==> src/rtl/matrix_frame_scanner_if.sv <==
// Frame-write and swap handshake between the game stage (master) and the
// matrix frame scanner (slave).
interface matrix_frame_scanner_if;
    logic       wr_en;
    logic [2:0] wr_col;
    logic [7:0] wr_red;
    logic [7:0] wr_grn;
    logic       swap_req;
    logic       swap_ack;
    logic       frame_start;

    modport master (
        output wr_en, wr_col, wr_red, wr_grn, swap_req,
        input  swap_ack, frame_start
    );

    modport slave (
        input  wr_en, wr_col, wr_red, wr_grn, swap_req,
        output swap_ack, frame_start
    );
endinterface

==> src/rtl/matrix_frame_scanner.sv <==
// Double-buffered 8x8 bicolour LED matrix scanner with per-slot blanking.
// Optional MATRIX_BRIGHTNESS_EN adds a 3-bit brightness input that shortens the drive window.
module matrix_frame_scanner #(
    parameter int CLK_HZ       = 50000000,
    parameter int FRAME_HZ     = 100,
    parameter int BLANK_CYCLES = 16
) (
    input  logic                         clk,
    input  logic                         reset,
    matrix_frame_scanner_if.slave        bus,
`ifdef MATRIX_BRIGHTNESS_EN
    input  logic [2:0]                   brightness,
`endif
    output logic [7:0]                   rows,
    output logic [7:0]                   colsr,
    output logic [7:0]                   colsg
);
    localparam int SLOT_CYC = CLK_HZ / (FRAME_HZ * 16);
    localparam int CW       = (SLOT_CYC > 1) ? $clog2(SLOT_CYC) : 1;
    localparam int ACTIVE   = SLOT_CYC - BLANK_CYCLES;
    localparam logic [CW-1:0] CNT_LAST = CW'(SLOT_CYC - 1);

    typedef enum logic {ST_BLANK = 1'b0, ST_DRIVE = 1'b1} state_e;

    state_e                 state_q, state_d;
    logic [3:0]             slot_q, slot_d;
    logic [CW-1:0]          cnt_q, cnt_d;
    logic                   front_sel_q, front_sel_d;
    logic                   swapped_q, swapped_d;
    logic [1:0][7:0][7:0]   red_q, red_d;
    logic [1:0][7:0][7:0]   grn_q, grn_d;
    logic [7:0]             rows_q, rows_d;
    logic [7:0]             colsr_q, colsr_d;
    logic [7:0]             colsg_q, colsg_d;
    logic                   swap_ack_q, swap_ack_d;
    logic                   frame_start_q, frame_start_d;
    logic                   cnt_last, frame0, back;
    logic [2:0]             col;
    logic [31:0]            drive_len, cnt_ext;
`ifdef MATRIX_BRIGHTNESS_EN
    logic [2:0]             bright_q, bright_d, bright_eff;
`endif

    always_comb begin
        state_d       = state_q;
        slot_d        = slot_q;
        cnt_d         = cnt_q;
        front_sel_d   = front_sel_q;
        swapped_d     = 1'b0;
        red_d         = red_q;
        grn_d         = grn_q;
        rows_d        = 8'h00;
        colsr_d       = 8'h00;
        colsg_d       = 8'h00;
        cnt_last      = (cnt_q == CNT_LAST);
        frame0        = (slot_q == 4'd0) && (cnt_q == '0);
        back          = ~front_sel_q;
        col           = slot_q[3:1];
        frame_start_d = frame0;
        swap_ack_d    = swapped_q;

        // Brightness is latched at the frame's first cycle and used directly in that cycle.
`ifdef MATRIX_BRIGHTNESS_EN
        bright_eff = frame0 ? brightness : bright_q;
        bright_d   = bright_eff;
        drive_len  = (32'(ACTIVE) * (32'(bright_eff) + 32'd1)) >> 3;
        if (drive_len == 32'd0) begin
            drive_len = 32'd1;
        end
`else
        drive_len = 32'(ACTIVE);
`endif

        if (cnt_last) begin
            cnt_d  = '0;
            slot_d = slot_q + 4'd1;
        end else begin
            cnt_d = cnt_q + 1'b1;
        end

        // Swapping only on the frame's last cycle keeps every displayed frame whole.
        if ((slot_q == 4'd15) && cnt_last && bus.swap_req) begin
            front_sel_d = ~front_sel_q;
            swapped_d   = 1'b1;
        end

        if (bus.wr_en) begin
            red_d[back][bus.wr_col] = bus.wr_red;
            grn_d[back][bus.wr_col] = bus.wr_grn;
        end

        cnt_ext = 32'(cnt_d);
        if ((cnt_ext >= 32'(BLANK_CYCLES)) && (cnt_ext < 32'(BLANK_CYCLES) + drive_len)) begin
            state_d = ST_DRIVE;
        end else begin
            state_d = ST_BLANK;
        end

        if (state_q == ST_DRIVE) begin
            if (!slot_q[0]) begin
                rows_d  = red_q[front_sel_q][col];
                colsr_d = 8'd1 << col;
            end else begin
                rows_d  = grn_q[front_sel_q][col];
                colsg_d = 8'd1 << col;
            end
        end
    end

    always_ff @(posedge clk or negedge reset) begin
        if (!reset) begin
            state_q       <= ST_BLANK;
            slot_q        <= 4'd0;
            cnt_q         <= '0;
            front_sel_q   <= 1'b0;
            swapped_q     <= 1'b0;
            red_q         <= '0;
            grn_q         <= '0;
            rows_q        <= 8'h00;
            colsr_q       <= 8'h00;
            colsg_q       <= 8'h00;
            swap_ack_q    <= 1'b0;
            frame_start_q <= 1'b0;
`ifdef MATRIX_BRIGHTNESS_EN
            bright_q      <= 3'd7;
`endif
        end else begin
            state_q       <= state_d;
            slot_q        <= slot_d;
            cnt_q         <= cnt_d;
            front_sel_q   <= front_sel_d;
            swapped_q     <= swapped_d;
            red_q         <= red_d;
            grn_q         <= grn_d;
            rows_q        <= rows_d;
            colsr_q       <= colsr_d;
            colsg_q       <= colsg_d;
            swap_ack_q    <= swap_ack_d;
            frame_start_q <= frame_start_d;
`ifdef MATRIX_BRIGHTNESS_EN
            bright_q      <= bright_d;
`endif
        end
    end

    assign rows            = rows_q;
    assign colsr           = colsr_q;
    assign colsg           = colsg_q;
    assign bus.swap_ack    = swap_ack_q;
    assign bus.frame_start = frame_start_q;
endmodule

==> src/flat_wrapper.sv <==
// flat-port wrapper written by rule: the top's interface ports become plain ports
module matrix_frame_scanner_flat 
#(
    parameter int CLK_HZ       = 50000000,
    parameter int FRAME_HZ     = 100,
    parameter int BLANK_CYCLES = 16
)
  (clk, reset, rows, colsr, colsg, bus_wr_en, bus_wr_col, bus_wr_red, bus_wr_grn, bus_swap_req, bus_swap_ack, bus_frame_start);
  matrix_frame_scanner_if bus_i ();
  input  logic clk;
  input  logic reset;
  output logic [7:0] rows;
  output logic [7:0] colsr;
  output logic [7:0] colsg;
  input wire logic [$bits(bus_i.wr_en)-1:0] bus_wr_en;
  input wire logic [$bits(bus_i.wr_col)-1:0] bus_wr_col;
  input wire logic [$bits(bus_i.wr_red)-1:0] bus_wr_red;
  input wire logic [$bits(bus_i.wr_grn)-1:0] bus_wr_grn;
  input wire logic [$bits(bus_i.swap_req)-1:0] bus_swap_req;
  output wire logic [$bits(bus_i.swap_ack)-1:0] bus_swap_ack;
  output wire logic [$bits(bus_i.frame_start)-1:0] bus_frame_start;
  assign bus_i.wr_en = bus_wr_en;
  assign bus_i.wr_col = bus_wr_col;
  assign bus_i.wr_red = bus_wr_red;
  assign bus_i.wr_grn = bus_wr_grn;
  assign bus_i.swap_req = bus_swap_req;
  assign bus_swap_ack = bus_i.swap_ack;
  assign bus_frame_start = bus_i.frame_start;
  matrix_frame_scanner #(.CLK_HZ(CLK_HZ), .FRAME_HZ(FRAME_HZ), .BLANK_CYCLES(BLANK_CYCLES)) u_core (.clk(clk), .reset(reset), .bus(bus_i), .rows(rows), .colsr(colsr), .colsg(colsg));
endmodule
==> config.mk <==
export PLATFORM = asap7
export DESIGN_NAME = matrix_frame_scanner_flat
export DESIGN_NICKNAME = d
export VERILOG_FILES = /design/src/rtl/matrix_frame_scanner_if.sv /design/src/rtl/matrix_frame_scanner.sv /design/src/flat_wrapper.sv
export SDC_FILE = /design/constraint.sdc
export NUM_CORES = 1
export LEC_CHECK = 0
export BUFFER_PORTS_ARGS = -buffer_cell BUFx3_ASAP7_75t_R
export CAP_MARGIN = 20
export CORE_ASPECT_RATIO = 1.4
export CORE_MARGIN = 1
export CORE_UTILIZATION = 50
export CORNER = TC
export DETAILED_ROUTE_END_ITERATION = 8
export HOLD_SLACK_MARGIN = 12.0
export PLACE_DENSITY = 0.65
export SLEW_MARGIN = 20
export SYNTH_ARGS = -nofsm -noshare
export SYNTH_HDL_FRONTEND = slang
export SYNTH_SLANG_ARGS = --single-unit
==> constraint.sdc <==
# times in ps, capacitances in fF
create_clock -name clk -period 430 [get_ports clk]
set_input_delay 43 -clock clk [delete_from_list [all_inputs] [get_ports clk]]
set_output_delay 43 -clock clk [all_outputs]
set_load 0.5 [all_outputs]
==> asap7_excerpts/config.mk <==
# Some lines of asap7/config.mk
# A value set with ?= is a default, which the design's own settings replace.
export DONT_USE_CELLS          = *x1p*_ASAP7* *xp*_ASAP7*
export DONT_USE_CELLS          += SDF* ICG*
export MIN_ROUTING_LAYER       ?= M2
export MIN_CLK_ROUTING_LAYER   ?= M4
export MAX_ROUTING_LAYER       ?= M7
==> asap7_excerpts/tech.lef <==
# Some lines of asap7/lef/asap7_tech_1x_201209.lef
LAYER M1
  TYPE ROUTING ;
  DIRECTION VERTICAL ;
  PITCH 0.036 ;
  WIDTH 0.018 ;
END M1
LAYER M2
  TYPE ROUTING ;
  DIRECTION HORIZONTAL ;
  WIDTH 0.018 ;
  PITCH 0.045 0.036 ;
END M2
LAYER M3
  TYPE ROUTING ;
  DIRECTION VERTICAL ;
  PITCH 0.036 ;
  WIDTH 0.018 ;
END M3
LAYER M4
  TYPE ROUTING ;
  DIRECTION HORIZONTAL ;
  PITCH 0.048 ;
  WIDTH 0.024 ;
END M4
LAYER M5
  TYPE ROUTING ;
  DIRECTION VERTICAL ;
  PITCH 0.048 ;
  WIDTH 0.024 ;
END M5
LAYER M6
  TYPE ROUTING ;
  DIRECTION HORIZONTAL ;
  PITCH 0.064 ;
  WIDTH 0.032 ;
END M6
LAYER M7
  TYPE ROUTING ;
  DIRECTION VERTICAL ;
  PITCH 0.064 ;
  WIDTH 0.032 ;
  TYPE ROUTING ;
  DIRECTION VERTICAL ;
END M7
# Some lines of asap7/lef/asap7sc7p5t_28_R_1x_220121a.lef
SITE asap7sc7p5t
  CLASS CORE ;
  SIZE 0.054 BY 0.270 ;
END asap7sc7p5t
==> asap7_excerpts/setRC.tcl <==
# Some lines of asap7/setRC.tcl
# Resistance in kohm and capacitance in fF, per um of wire. Final timing uses extracted values instead.
set_layer_rc -layer M2 -resistance 4.62311E-02 -capacitance 1.84542E-01
set_layer_rc -layer M3 -resistance 3.63251E-02 -capacitance 1.53955E-01
set_layer_rc -layer M4 -resistance 2.03083E-02 -capacitance 1.89434E-01
set_layer_rc -layer M5 -resistance 1.93005E-02 -capacitance 1.71593E-01
set_layer_rc -layer M6 -resistance 1.18619E-02 -capacitance 1.76146E-01
set_layer_rc -layer M7 -resistance 1.25311E-02 -capacitance 1.47030E-01
set_wire_rc -signal -resistance 3.23151E-02 -capacitance 1.73323E-01
set_wire_rc -clock -resistance 5.13971E-02 -capacitance 1.44549E-01
==> asap7_excerpts/cells.lib <==
/* Parts of the Liberty data used for synthesis and timing (excerpt, values as in the source). It
   holds, for a selection of cell families, the type with the most instances after synthesis (run
   1). Some cells of the worst setup path after layout (run 1) are included. Delay tables are given
   for some arcs of that path, cut to the rows and columns near its slews and loads. Of an arc's
   conditions, only those that set its delay on the path are kept. Further tables are examples, with
   their first few index points only. Units and nominal conditions, the same in each file, are given
   once. Other cells, attributes and tables are omitted. */
/* asap7/lib/NLDM/asap7sc7p5t_AO_RVT_TT_nldm_211120.lib.gz */
library (asap7sc7p5t_AO_RVT_TT_nldm_211120) {
  delay_model : table_lookup;
  capacitive_load_unit (1,ff);
  leakage_power_unit : "1pW";
  time_unit : "1ps";
  voltage_unit : "1V";
  input_threshold_pct_fall : 50;
  input_threshold_pct_rise : 50;
  nom_temperature : 25;
  nom_voltage : 0.7;
  output_threshold_pct_fall : 50;
  output_threshold_pct_rise : 50;
  slew_lower_threshold_pct_fall : 10;
  slew_lower_threshold_pct_rise : 10;
  slew_upper_threshold_pct_fall : 90;
  slew_upper_threshold_pct_rise : 90;
  operating_conditions (PVT_0P7V_25C) {
    process : 1;
    temperature : 25;
    voltage : 0.7;
  }
  power_lut_template (power_template_7x7_x1) {
    variable_1 : input_transition_time;
    variable_2 : total_output_net_capacitance;
  }
  cell (AO21x1_ASAP7_75t_R) {
    area : 0.08748;
    leakage_power () {
      value : 121.333;
    }
    pin (Y) {
      direction : output;
      function : "(A1 * A2) + (B)";
      max_capacitance : 46.08;
      internal_power () {
        related_pin : "B";
        when : "(!A1 * !A2)";
        rise_power (power_template_7x7_x1) {
          index_1 ("5, 10");
          index_2 ("0.72, 1.44, 2.88");
          values ( \
            "0.101072, 0.105126, 0.108445", \
            "0.096912, 0.100737, 0.104178" \
          );
        }
      }
    }
    pin (A1) {
      direction : input;
      capacitance : 0.556025;
    }
    pin (A2) {
      direction : input;
      capacitance : 0.57002;
    }
    pin (B) {
      direction : input;
      capacitance : 0.570737;
    }
  }
}
/* asap7/lib/NLDM/asap7sc7p5t_OA_RVT_TT_nldm_211120.lib.gz */
library (asap7sc7p5t_OA_RVT_TT_nldm_211120) {
  lu_table_template (delay_template_7x7_x1) {
    variable_1 : input_net_transition;
    variable_2 : total_output_net_capacitance;
  }
  cell (OA211x2_ASAP7_75t_R) {
    area : 0.11664;
    pin (Y) {
      direction : output;
      function : "(A1 * B * C) + (A2 * B * C)";
      max_capacitance : 92.16;
      timing () {
        related_pin : "C";
        timing_sense : positive_unate;
        timing_type : combinational;
        when : "(A1 * A2 * B)";
        cell_fall (delay_template_7x7_x1) {
          index_1 ("20, 40");
          index_2 ("1.44, 2.88");
          values ( \
            "42.104, 46.1781", \
            "49.774, 53.8421" \
          );
        }
      }
    }
    pin (A1) {
      direction : input;
      capacitance : 0.488092;
    }
    pin (A2) {
      direction : input;
      capacitance : 0.516908;
    }
    pin (B) {
      direction : input;
      capacitance : 0.393812;
    }
    pin (C) {
      direction : input;
      capacitance : 0.404454;
    }
  }
  cell (OA21x2_ASAP7_75t_R) {
    area : 0.10206;
    pin (Y) {
      direction : output;
      function : "(A1 * B) + (A2 * B)";
      max_capacitance : 92.16;
      timing () {
        related_pin : "B";
        timing_sense : positive_unate;
        timing_type : combinational;
        when : "(A1 * !A2)";
        cell_fall (delay_template_7x7_x1) {
          index_1 ("5, 10, 20");
          index_2 ("1.44, 2.88");
          values ( \
            "16.9089, 19.8966", \
            "18.7101, 21.695", \
            "22.3075, 25.2924" \
          );
        }
      }
    }
    pin (A1) {
      direction : input;
      capacitance : 0.554684;
    }
    pin (A2) {
      direction : input;
      capacitance : 0.584891;
    }
    pin (B) {
      direction : input;
      capacitance : 0.572654;
    }
  }
}
/* asap7/lib/NLDM/asap7sc7p5t_SEQ_RVT_TT_nldm_220123.lib */
library (asap7sc7p5t_SEQ_RVT_TT_nldm_220123) {
  lu_table_template (delay_template_7x7) {
    variable_1 : input_net_transition;
    variable_2 : total_output_net_capacitance;
  }
  power_lut_template (passive_power_template_7x1) {
    variable_1 : input_transition_time;
  }
  cell (DFFASRHQNx1_ASAP7_75t_R) {
    area : 0.37908;
    leakage_power () {
      value : 288.555;
    }
    pin (QN) {
      direction : output;
      function : "IQN";
      max_capacitance : 46.08;
      timing () {
        related_pin : "CLK";
        timing_sense : non_unate;
        timing_type : rising_edge;
        cell_fall (delay_template_7x7) {
          index_1 ("10, 20, 40");
          index_2 ("5.76, 11.52");
          values ( \
            "82.3745, 103.994", \
            "85.7377, 107.359", \
            "91.4094, 113.046" \
          );
        }
      }
    }
    pin (CLK) {
      direction : input;
      capacitance : 0.462899;
      internal_power () {
        when : "(!D * !RESETN * !SETN * !QN)";
        rise_power (passive_power_template_7x1) {
          index_1 ("5, 10, 20");
          values ( \
            "0.267014, 0.264108, 0.259228" \
          );
        }
      }
    }
    pin (D) {
      direction : input;
      capacitance : 0.561679;
    }
    pin (RESETN) {
      direction : input;
      capacitance : 0.73979;
    }
    pin (SETN) {
      direction : input;
      capacitance : 1.07945;
    }
    ff (IQN,IQNN) {
      clear : "!SETN";
      clocked_on : "CLK";
      next_state : "!D";
      preset : "!RESETN";
    }
  }
}
/* asap7/lib/NLDM/asap7sc7p5t_SIMPLE_RVT_TT_nldm_211120.lib.gz */
library (asap7sc7p5t_SIMPLE_RVT_TT_nldm_211120) {
  lu_table_template (delay_template_7x7_x1) {
    variable_1 : input_net_transition;
    variable_2 : total_output_net_capacitance;
  }
  cell (NOR2x1_ASAP7_75t_R) {
    area : 0.08748;
    leakage_power () {
      value : 82.0628;
    }
    pin (Y) {
      direction : output;
      function : "(!A * !B)";
      max_capacitance : 46.08;
    }
    pin (A) {
      direction : input;
      capacitance : 1.00136;
    }
    pin (B) {
      direction : input;
      capacitance : 1.01718;
    }
  }
  cell (OR4x2_ASAP7_75t_R) {
    area : 0.11664;
    pin (Y) {
      direction : output;
      function : "(A) + (B) + (C) + (D)";
      max_capacitance : 92.16;
      timing () {
        related_pin : "C";
        timing_sense : positive_unate;
        timing_type : combinational;
        cell_fall (delay_template_7x7_x1) {
          index_1 ("40, 80");
          index_2 ("1.44, 2.88, 5.76, 11.52");
          values ( \
            "51.6938, 56.399, 63.8025, 75.8111", \
            "58.6357, 63.4985, 71.0596, 83.1604" \
          );
        }
      }
    }
    pin (A) {
      direction : input;
      capacitance : 0.594252;
    }
    pin (B) {
      direction : input;
      capacitance : 0.551577;
    }
    pin (C) {
      direction : input;
      capacitance : 0.548324;
    }
    pin (D) {
      direction : input;
      capacitance : 0.565738;
    }
  }
  cell (OR5x1_ASAP7_75t_R) {
    area : 0.11664;
    pin (Y) {
      direction : output;
      function : "(A) + (B) + (C) + (D) + (E)";
      max_capacitance : 46.08;
      timing () {
        related_pin : "D";
        timing_sense : positive_unate;
        timing_type : combinational;
        cell_fall (delay_template_7x7_x1) {
          index_1 ("10, 20");
          index_2 ("0.72, 1.44");
          values ( \
            "45.8259, 50.3696", \
            "47.8468, 52.3726" \
          );
        }
      }
    }
    pin (A) {
      direction : input;
      capacitance : 0.516661;
    }
    pin (B) {
      direction : input;
      capacitance : 0.469667;
    }
    pin (C) {
      direction : input;
      capacitance : 0.468006;
    }
    pin (D) {
      direction : input;
      capacitance : 0.468636;
    }
    pin (E) {
      direction : input;
      capacitance : 0.505944;
    }
  }
}
== The excerpt's cells in the synthesized netlist (run 1) ==
{| class="wikitable"
|+ Instances and area
! library cell !! number !! area (µm²)
|-
| DFFASRHQNx1 || 304 || 115.240
|-
| AO21x1 || 202 || 17.671
|-
| NOR2x1 || 177 || 15.484
|-
| OA21x2 || 139 || 14.186
|-
| OA211x2 || 49 || 5.715
|-
| OR5x1 || 4 || 0.467
|-
| OR4x2 || 3 || 0.350
|-
| types not in the excerpt (25) || 608 || 53.363
|-
| all cells || 1,486 || 222.476
|}

== Worst setup path after layout (run 1), arc by arc ==
With extracted wires. A load is pins plus wire; the timer also models wire resistance, so a delay can differ from the table's value at that load.

* Kind: reg-to-reg
* Launch clock arrival: 87.8 ps

{| class="wikitable"
|+ Arc by arc
! library cell !! pins !! edges !! input wire delay (ps) !! input transition (ps) !! fanout !! load capacitance (fF) !! arc delay (ps)
|-
| DFFASRHQNx1 || CLK->QN || rise->fall || 0.0 || 19.4 || 8 || 6.03 || 86.2
|-
| OR5x1 || E->Y || fall->fall || 0.2 || 59.9 || 11 || 8.48 || 87.3
|-
| OR4x2 || C->Y || fall->fall || 0.7 || 71.9 || 5 || 4.66 || 66.3
|-
| OA211x2 || C->Y || fall->fall || 0.4 || 31.2 || 1 || 0.62 || 44.1
|-
| OR5x1 || D->Y || fall->fall || 0.0 || 12.7 || 1 || 0.61 || 45.7
|-
| OA21x2 || B->Y || fall->fall || 0.0 || 15.0 || 1 || 0.66 || 18.9
|}

* Data arrival time: 437.8 ps
* Data required time: 512.2 ps
* Setup slack: 74.4 ps

==> flow_results.org, run 1 <==
** Yosys
- The synthesized netlist contains 32 unique library cells.
- Portion of synthesized cell area occupied by the leading cell type :: 51.8%
- Counting instances in the post-synthesis netlist gives the leading cell types as 304 x DFFASRHQNx1, 202 x AO21x1, 177 x NOR2x1, 139 x OA21x2, 134 x NAND2x1.
- The synthesized design contains 304 register bits.
- In the post-synthesis netlist, the cell with the most instances is DFFASRHQNx1.
- Each instance of the synthesized netlist takes up on average 0.150 um^2.
- For this run, the register share of the synthesized area comes to 51.8%.
- Count of warnings emitted by yosys :: 1
- The cell area that synthesis handed to floorplanning was 222 um^2.
- After synthesis, the share of flip-flops with an asynchronous set or reset is 100%.
- Cell types occupying the most area after synthesis :: DFFASRHQNx1 52%, AO21x1 7.9%, NOR2x1 7.0%
- Top_reg_cell synth :: DFFASRHQNx1
- The synthesized design spends more area on one cell type than any other, namely DFFASRHQNx1.
- The cell count after synthesis came out at 1486.

** CTS
- Once the clock tree was built, the setup fixing pass inserted 0 buffers.
- Clock-pin slew was measured on the worst setup and hold paths at 19 ps.
- The clock net in this run drives a total of 304 sinks.
- In this run, CTS created clock tree buffers numbering 17.
- Clock latency on the worst-skew pair, taken at its later pin, is 88 ps.
- TritonCTS built the clock tree.
- CTS built an H-tree with a depth of 1.
- Clk Tree Root Cell :: BUFx8
- Counting along the longest clock path gives a buffer depth of 3.

** STA
- Setup violations remaining at the end of the flow were counted as 0.
- Setup total negative slack on the finished layout was measured at 0 ps.
- On the final layout, the worst clock skew is 8.64 ps.
- Setup repair after global routing left no endpoint under its margin.
- Measured against its own limit, the worst slew margin works out to 17.3%.
- Pin slew with the least headroom to its limit :: 265 ps
- Minimum setup slack in the final design :: 74.4 ps
- The routed design could run at a clock period as short as 356 ps.
- Hold Vio Cnt, Final :: 0
- Period Utilization, post-route :: 82.7%
- Across all hold checks on the routed design, the worst slack comes to 15.3 ps.
- Count of final max-slew check failures :: 0
- For this run, the top clock speed supported by timing is 2810 MHz.

** Power
- Cell internal pwr :: 1.23 mW
- Power density over the cells :: 6790 mW/mm^2
- Per report_power, the combinational group accounts for 15.6% of the total.
- For this design the total switching power over the nets is 0.469 mW.
- The analysis attributes to cell leakage a power of 192 nW.
- Of the total power, the clock network draws 34.9%.
- The worst-case IR drop observed on VDD is 0.00273 V.
- Net switching share of the total power :: 27.6%
- Total power for the finished layout comes to 1.70 mW.
- In this run, flip-flops and latches consume 49.4% of the power.

** Critical path
- Max incr delay on CP :: 87 ps
- Critical Path AT :: 438 ps
- The endpoint identified for the worst register-to-register timing path is u_core.state_q.
- The kind of cell with the highest combined delay along the critical path is simple AND/OR/NAND/NOR gates.
- Along the worst path, the maximum fanout reaches 11.
- Worst setup EP type :: flip-flop
- Critical path data required time :: 512 ps
- In this run the critical register-to-register path is launched from u_core.cnt_q[0].
- The most numerous cell type found on the critical path is OR5x1.
- Slack of the worst reg-to-reg path :: 74 ps
- The critical path contains buffers and inverters numbering 0 combined.
- Critical path cell sequence :: OR5x1 -> OR4x2 -> OA211x2 -> OR5x1 -> OA21x2
- The number of cells on the worst reg-to-reg path is 5.
- Kind of start point of the critical path :: flip-flop
- Critical path start-end classification :: reg2reg
- Slowest stage cell, crit path :: OR5x1
- The most critical setup path has its startpoint at u_core.cnt_q[0].

** Cells and area
- The finished cells cover 251 um^2.
- In the final layout, the multi-input gates occupy 93.6 um^2.
- The net count of the finished layout is 1845.
- The post-route netlist has 24.9% of its cells at a drive strength greater than 1.
- In the final layout, flip-flops and latches occupy 115 um^2.
- Utilization of the core after routing :: 56.8%
- The filler cells instantiated in the layout total 2292.
- Final standard cell count with taps included and fillers excluded :: 2016
- Total inserted antenna cells :: 0
- The area growth from synthesis to layout is 12.7%.

** Detailed routing
- After detailed routing, the number of vias per cell comes to 7.67.
- Length of the first detailed-routing pass in iterations :: 4
- In this run, the number of DRC markers left after iteration 0 of detailed routing was 394.
- Once detail routing completed, the nets flagged for antenna violations numbered 0.
- The detailed router placed 15500 vias in this run.
- The final layout contains routed wiring with a total length of 5350 um.
- Dividing the detail-routed wire length by the instance count gives 2.65 um.
- DRC violation count after routing :: 0

** Run status
- The run finished with clean final reports.

** Worst hold path
- Hold path endpoint :: u_core.red_q[71]
- The min-delay analysis places its worst path in the category in2reg.
- Hold path startpoint :: bus_wr_red[7]
- Along the worst hold path, the cell count comes to 4.

** Placed design
- During placement, the flow inserted port buffers numbering 48.
- The congestion estimate from routability-driven global placement came to 0.582.
- Placed insts :: 1944
- HPWL Detailed :: 3300 um
- Prior to clock tree synthesis, the placed netlist has a worst setup slack of 79.4 ps.
- Post-DP Area :: 241 um^2

** Die
- The floorplan step defined a core boundary enclosing 441 um^2.
- Standard-cell row count :: 92
- Die area :: 534 um^2
- Floorplan die height :: 27.0 um
- Die width :: 19.8 um
- Starting density of the core :: 50.4%
- Top-level I/O count :: 49

** GRT
- Aggregate global routing overflow :: 0
- First-pass GRT wire length :: 7980 um
- Entering global routing, the biggest net connects 93 pins.
- Via count of the first global-routing pass :: 13600
- Global routing used 12.0% of the available tracks across all layers.

** Run
- # Max-Cap Violations :: 0
## worst max path at each step
stage | slack (ps) | end | cells past startpoint
floorplan | 101 | u_core.state_q | 6
global placement | 84 | u_core.state_q | 5
detailed placement | 79 | u_core.state_q | 5
CTS | 80 | u_core.state_q | 5
global route | 67 | u_core.rows[4] | 7
finish | 74 | u_core.state_q | 5
## cell type report
cell class,instances,area share (%)
clock buffer,25,2.50
clock inverter,4,0.116
inverter,98,1.72
multi-input combinational,957,37.3
sequential,304,45.9
tap,184,2.14
tie,304,5.30
timing repair buffer,140,4.94
## sequential cells by signal (all words and copies together) (netlist names)
signal,cells
u_core.grn_q,128
u_core.swap_ack_d,1
u_core.state_q,1
u_core.slot_q,4
u_core.colsg,8
u_core.cnt_q,15
u_core.rows,8
u_core.bus.frame_start,1
u_core.front_sel_q,1
u_core.red_q,128
u_core.colsr,8
u_core.bus.swap_ack,1
## what timing repair did
action	in CTS	in global routing
endpoints found under the hold margin	375	3
hold buffers	42	1
setup endpoints to repair	0	0
## worst register-to-register path: cells and delay by family (launching register included)
kind / cells / stage delay [ps]
flip-flops: 1 / 86
AO/OA/AOI/OAI: 2 / 63
AND/OR/NAND/NOR: 3 / 200
## logic make-up after synthesis
group / share of synthesized area (%)
XOR/XNOR: 1.01
other: 0.0197
flip-flops: 51.8
buffers and inverters: 6.09
AND/OR/NAND/NOR: 18.3
AO/OA/AOI/OAI: 22.7
## metal layers
layer	vias up	global-route usage, %	routed length, um
M5	0	2.39	134
M1	5361	-	-
M2	8977	28.7	1890
M3	1030	25.7	2760
M4	90	1.72	569
M6	0	0	0
M7	-	0	0
## cells in the final DEF (no fill, tap or decap), drive strengths merged, types with 5 or more instances in the layout
cell type,instances
AO221,30
AND2,46
AND5,5
AOI21,12
NOR2,177
OAI21,30
XOR2,6
AND4,9
AOI221,6
OA211,49
OR4,6
OA222,8
AND3,19
INV,102
AO21,202
XNOR2,8
OR2,23
OA21,139
TIEHI,304
BUF,165
DFFASRHQN,304
OR3,34
NAND2,134
## power by group through the flow
| stage | sequential [mW] | clock (mW) | combinational (mW) |
|---|---|---|---|
| floorplan | 0.853 | 0 | 0.215 |
| global placement | 0.859 | 0 | 0.254 |
| detailed placement | 0.859 | 0 | 0.256 |
| CTS | 0.843 | 0.599 | 0.265 |
| global route | 0.845 | 0.620 | 0.281 |
| finish | 0.842 | 0.595 | 0.266 |
Power figures use the tool's default switching activity.
==> run 2, diff against run 1 <==
==> constraint.sdc (replaced) <==
# times in ps, capacitances in fF
create_clock -name clk -period 362 [get_ports clk]
set_input_delay 36.2 -clock clk [delete_from_list [all_inputs] [get_ports clk]]
set_output_delay 36.2 -clock clk [all_outputs]
set_load 0.5 [all_outputs]
==> flow_results.org, run 2 (synthesized netlist as in run 1, its figures left out) <==
** Run status
- The flow ran to the end, and the final reports show no timing, DRC or antenna violations.

** STA
- Number of setup violations in the final report :: 0 (unchanged)
- RSZ-0062 raised after global routing :: no
- Pin slew with the least headroom to its limit :: 178 ps (-86.8 ps)
- Period Utilization, post-route :: 91.9% (+9.2 points)
- Count of final max-slew check failures :: 0 (unchanged)
- The hold violation total from the final report was 0 (unchanged).
- F_max :: 3010 MHz (+6.9%)
- The post-route minimum period is 333 ps (-23.1 ps).
- Sum of negative setup slack :: 0 ps (unchanged)
- Post-Route Skew :: 8.93 ps (+0.297 ps)
- Slew Limit Headroom :: 44.5% (+27 points)

** Placed design
- The detailed placement HPWL came to 3340 um (+1.1%).
- Final weighted congestion of routability-driven global placement :: 0.591 (+1.6%)
- The area of placed instances was 243 um^2 (+0.75%).
- Total of buffers placed on input and output ports :: 48 (unchanged)

** Cells and area
- The ratio of cells with drive above 1 in the final layout is 25.5% (+0.57 points).
- The layout filler cell count is 2342 (+2.2%).
- Highest-count cells in the layout ignoring fill and taps :: 304 x DFFASRHQNx1, 304 x TIEHIx1, 202 x AO21x1, 177 x NOR2x1, 139 x OA21x2
- Area occupied by registers :: 115 um^2 (unchanged)
- Area added between synthesis and finish :: 13.6%
- Footprint of the multi-input gates :: 93.6 um^2 (unchanged)
- Largest registers ranked by flip-flop count :: u_core.grn_q (128), u_core.red_q (128), u_core.cnt_q (15)
- Total inserted antenna cells :: 0 (unchanged)
- Post-route design area :: 253 um^2 (+0.81%)
- Count of nets after finishing :: 1859 (+0.76%)

** Die
- Floorplan die height :: 27.0 um (unchanged)
- The number of rows created at floorplan is 92 (unchanged).
- Die width :: 19.8 um (unchanged)
- The core outline area was 441 um^2 (unchanged).
- The starting utilization of the core area was 50.4% (unchanged).
- Top-level I/O count :: 49 (unchanged)
- The die footprint was 534 um^2 (unchanged).

** Power
- The cell area power density was 8060 mW/mm^2 (+19%).
- The overall power is 2.04 mW (+20%).
- The leakage power is 197 nW (+2.5%).
- Largest vdd supply drop :: 0.00346 V (+27%)

** CTS
- TritonCTS built the clock tree.
- Quantity of gates resized following cts :: 0
- The latest clock arrival within the worst-skew pair came to 88 ps (about the same).
- The count of buffers added by post-CTS timing repair for setup is 0 (unchanged).
- The number of clock sinks was 304 (unchanged).
- Depth of the CTS H-tree :: 1 (unchanged)
- Clk Tree Root Cell :: BUFx8
- The register clock-pin slew on the reported worst setup and hold paths is 17 ps (-2 ps).
- Maximum root-to-sink buffer count :: 3 (unchanged)
- The CTS buffer count was 17 (unchanged).

** Critical path
- Critical path data required time :: 428 ps (-84 ps)
- Worst setup EP type :: flip-flop
- Slowest stage cell, crit path :: DFFASRHQNx1
- Crit path buf inv count :: 2 (+2)
- Critical path cell sequence :: BUFx6f -> BUFx6f -> AND2x2 -> AO21x1 -> OA222x2 -> AO221x1 -> NAND2x1 -> AO21x1
- CP Max Fanout :: 46 (+35)
- Critical path start-end classification :: reg2reg
- Max incr delay on CP :: 65 ps (-22 ps)
- Critical Path AT :: 399 ps (-39 ps)
- Kind of start point of the critical path :: flip-flop
- Grouping stages by cell kind, the critical path spends the most delay in compound AO/OA/AOI/OAI gates.

** GRT
- Via count of the first global-routing pass :: 13400 (-0.94%)
- Aggregate global routing overflow :: 0 (unchanged)
- The combined global-route utilization of all metal layers is 11.7% (-0.31 points).
- Pin count of the biggest net entering global routing :: 96 (+3.2%)
- First-pass GRT wire length :: 7880 um (-1.2%)

** Detailed routing
- Count of antenna-violating nets left after detailed routing :: 0 (unchanged)
- The count of TritonRoute iterations in the first routing pass is 6 (+2).
- The DRC marker count from the first detailed-route iteration is 433 (+9.9%).
- Routed WL :: 5210 um (-2.7%)
- The total via count in the routed design was 15300 (-0.86%).
- The wire length per cell was 2.57 um (-3.3%).
- Average vias per placed instance :: 7.55 (-1.5%)
- DRC violation count after routing :: 0 (unchanged)

** Run
- The number of maximum-capacitance constraint violations came to 0 (unchanged).

** Worst hold path
- Hold Path Class :: in2async
[run 2: cell count changes in the layout (fill, tap and decap cells not counted)]
cell / previous run / this run
BUFx10: 4 / 5
BUFx2: 44 / 43
BUFx3: 88 / 96
BUFx6f: 6 / 15
BUFx8: 9 / 7
CKINVDCx6p67: 0 / 1
INVx3: 4 / 1
INVx5: 0 / 1
[run 2: per-stage QoR]
stage | setup slack, ps | utilization (%) | hold slack [ps] | std cells
6_report | 29.5 | 57.3 | 21.7 | 2030
2_1_floorplan | 32.6 | - | 15.0 | 1789
5_1_grt | 22.0 | 57.3 | 19.5 | 2030
4_1_cts | 38.4 | 57.3 | 13.3 | 2029
3_3_place_gp | 43.4 | 55.0 | 47.1 | 1960
3_5_place_dp | 43.3 | 55.0 | 47.1 | 1960
[run 2: where the power goes]
group / internal, mW / switching [mW] / leakage (nW)
clock: 0.379 / 0.344 / 10.3
combinational: 0.167 / 0.150 / 130
sequential: 0.935 / 0.0647 / 57.1
total: 1.48 / 0.558 / 197
[run 2: worst min-delay path, cell delays in order]
cell,delay (ps)
BUFx2,13
BUFx2,15
BUFx2,16
BUFx8,24
BUFx6f,34
[run 2: repair_timing]
| item | in CTS | in global routing |
|---|---|---|
| endpoints found under the setup margin | 0 | 0 |
| hold endpoints to repair | 323 | 18 |
| hold buffers | 40 | 1 |
[run 2: path summary, 6_finish.rpt]
kind                                         from                  end  slack, ps  depth (start not counted)
worst max-delay path             u_core.slot_q[2]       u_core.rows[3]         29                          8
worst max register to register   u_core.slot_q[2]       u_core.rows[3]         29                          8
worst min register to register  u_core.swap_ack_d  u_core.bus.swap_ack         48                          1
max in group asynchronous                   reset    u_core.red_q[108]        266                          5
worst min-delay path                        reset     u_core.red_q[49]         22                          5
min in group clk                     bus_swap_req    u_core.swap_ack_d         22                          5
[run 2: cell type report]
type / count / area share (%)
repair buffers: 154 / 5.52
flip-flops and latches: 304 / 45.6
clock inverters: 3 / 0.208
multi-input cells: 957 / 37.0
well taps: 184 / 2.12
inverters: 98 / 1.71
clock buffers: 26 / 2.57
tie cells: 304 / 5.26
[run 2: layer usage]
metal	global-route usage, %	up-vias	routed length [um]
M7	0	-	0
M6	0	0	0
M5	2.08	0	111
M4	1.39	62	488
M3	25.1	969	2730
M2	28.3	8905	1870
M1	-	5389	-
==> run 3, diff against run 2 <==
--- a/config.mk
+++ b/config.mk
@@ -7,7 +7,6 @@
 export LEC_CHECK = 0
 export BUFFER_PORTS_ARGS = -buffer_cell BUFx3_ASAP7_75t_R
 export CAP_MARGIN = 20
-export CORE_ASPECT_RATIO = 1.4
 export CORE_MARGIN = 1
 export CORE_UTILIZATION = 50
 export CORNER = TC
==> flow_results.org, run 3 (synthesized netlist as in run 1, its figures left out) <==
** Detailed routing
- The post-detailed-route DRC marker count was 0 (unchanged).
- The overall routed net length is 5300 um (+1.8%).
- Length of the first detailed-routing pass in iterations :: 4 (-2)
- Count of antenna-violating nets left after detailed routing :: 0 (unchanged)
- The wire length per cell came to 2.60 um (+1.2%).
- Detailed router's first-iteration violation count :: 463 (+6.9%)
- Via total after detailed routing :: 15600 (+2.0%)
- Average vias per placed instance :: 7.66 (+1.4%)

** CTS
- The latest clock arrival within the worst-skew pair was 101 ps (+14 ps).
- The CTS buffer count came to 38 (+21).
- The register clock-pin slew on the reported worst setup and hold paths was 16 ps (-2 ps).
- The tree is rooted in a BUFx4.
- Maximum root-to-sink buffer count :: 3 (unchanged)
- The number of clock sinks came to 304 (unchanged).
- TritonCTS built the clock tree.
- Depth of the CTS H-tree :: 2 (+1)

** GRT
- The total grt overflow came to 0 (unchanged).
- Combined global-route utilization of all metal layers :: 11.9% (+0.23 points)
- The via count of the first global-routing pass is 13500 (+0.14%).
- The global-route track usage on M3 was 23.6% (-1.5 points).
- The maximum number of pins on one net before global-route repair was 87 (-9.4%).
- The global routing usage on M4 was 2.42% (+1.0 points).
- First-pass GRT wire length :: 7970 um (+1.1%)
- In this run the most used layer during global routing was M2.
- Global Route M2 Usage :: 30.8% (+2.4 points)

** Die
- Top-level I/O count :: 49 (unchanged)
- The y dimension of the die was 23.1 um (-14%).
- The number of rows created at floorplan is 77 (-16%).
- The starting utilization of the core area was 50.8% (+0.40 points).
- Placeable core region :: 438 um^2 (-0.79%)
- Die width :: 23.1 um (+16%)
- Die area :: 533 um^2 (-0.23%)

** Worst hold path
- Hold Path Class :: in2reg

** Critical path
- The worst setup path is launched from a flip-flop.
- Critical path data required time :: 455 ps (+27 ps)
- The register-to-register setup slack was 16 ps (-14 ps).
- CP Max Fanout :: 39 (-15%)
- Worst setup EP type :: flip-flop
- The data arrival time of the critical path came to 439 ps (+40 ps).
- By startpoint and endpoint, the worst setup path is classified as reg2reg.

** Cells and area
- The ratio of cells with drive above 1 in the final layout is 27.1% (+1.6 points).
- Count of nets after finishing :: 1884 (+1.3%)
- Largest registers ranked by flip-flop count :: u_core.grn_q (128), u_core.red_q (128), u_core.cnt_q (15)
- Total inserted antenna cells :: 0 (unchanged)
- Highest-count cells in the layout ignoring fill and taps :: 304 x DFFASRHQNx1, 304 x TIEHIx1, 202 x AO21x1, 177 x NOR2x1, 139 x OA21x2
- Area added between synthesis and finish :: 14.7%

** STA
- F_max :: 2890 MHz (-3.9%)
- The period utilization was 95.6% (+3.7 points).
- The transition time of the tightest slew-check pin came to 198 ps (+19.9 ps).
- RSZ-0062 raised after global routing :: no
- The number of setup violations in the final report was 0 (unchanged).
- The maximum clock skew at final layout came to 6.84 ps (-2.10 ps).
- Final Critical Period :: 346 ps (+13.5 ps)
- The relative max-transition margin came to 38.2% (-6.2 points).
- Hold Vio Cnt, Final :: 0 (unchanged)
- The aggregate negative setup slack was 0 ps (unchanged).
- Count of final max-slew check failures :: 0 (unchanged)

** Placed design
- Final weighted congestion of routability-driven global placement :: 0.564 (-4.6%)
- Total of buffers placed on input and output ports :: 48 (unchanged)
- HPWL Detailed :: 3330 um (-0.33%)

** Run status
- The flow ran to the end, and the final reports show no timing, DRC or antenna violations.

** Power
- The overall power was 2.18 mW (+6.9%).
- The cell area power density was 8540 mW/mm^2 (+5.9%).
- Largest vdd supply drop :: 0.00474 V (+37%)
- LEAKAGE :: 200 nW (+1.2%)

** Run
- The number of maximum-capacitance constraint violations is 0 (unchanged).
[run 3: worst paths after layout]
kind | cells past startpoint | startpoint | to
setup / recovery | 8 | u_core.slot_q[2] | u_core.rows[4]
hold / removal | 4 | bus_wr_grn[5] | u_core.grn_q[93]
setup reg to reg | 8 | u_core.slot_q[2] | u_core.rows[4]
hold reg to reg | 1 | u_core.swap_ack_d | u_core.bus.swap_ack
max in group asynchronous | 6 | reset | u_core.red_q[105]
min in group asynchronous | 6 | reset | u_core.grn_q[98]
[run 3: final cells by class]
type	instances	area [um^2]
Tie cell	304	13.3
Fill cell	2260	183
Sequential cell	304	115
Multi-Input combinational cell	957	93.6
Timing Repair Buffer	158	14.4
Clock inverter	1	0.0729
Clock buffer	65	9.70
Inverter	98	4.32
Tap cell	154	4.49
[run 3: worst max-delay path, stage by stage, from the launching register on]
cell and delay (ps):
DFFASRHQNx1 70, BUFx3 39, BUFx6f 31, NAND2x1 16, OA211x2 37, OR3x1 29
OA211x2 35, OA21x2 27, AO21x1 23
[run 3: through the flow]
step	hold slack [ps]	worst slack, ps	cells	utilization, %	area [um^2]
after floorplan	15.0	32.6	1789	-	236
after global placement	46.9	36.1	1924	55.2	242
after detailed placement	47.7	28.9	1924	55.2	242
after CTS	13.1	22.8	2037	58.2	255
after global routing	12.1	10.9	2041	58.3	255
final	17.0	16.0	2041	58.3	255
[run 3: timing repair]
| item | CTS | global route |
|---|---|---|
| setup buffers | 0 | 0 |
| hold buffers | 47 | 4 |
| endpoints found under the hold margin | 360 | 5 |
[run 3: power breakdown]
part	total [mW]	internal [mW]	switching, mW	leakage (nW)
logic	0.321	0.169	0.152	130
clock network	0.855	0.499	0.356	12.9
registers	1.00	0.937	0.0662	57.1
total	2.18	1.60	0.574	200
[run 3: layer usage]
metal | up-vias | routed length, um
M7 | - | 0
M6 | 0 | 0
M5 | 0 | 86
M4 | 86 | 658
M3 | 1124 | 2560
M2 | 8962 | 1990
M1 | 5455 | -
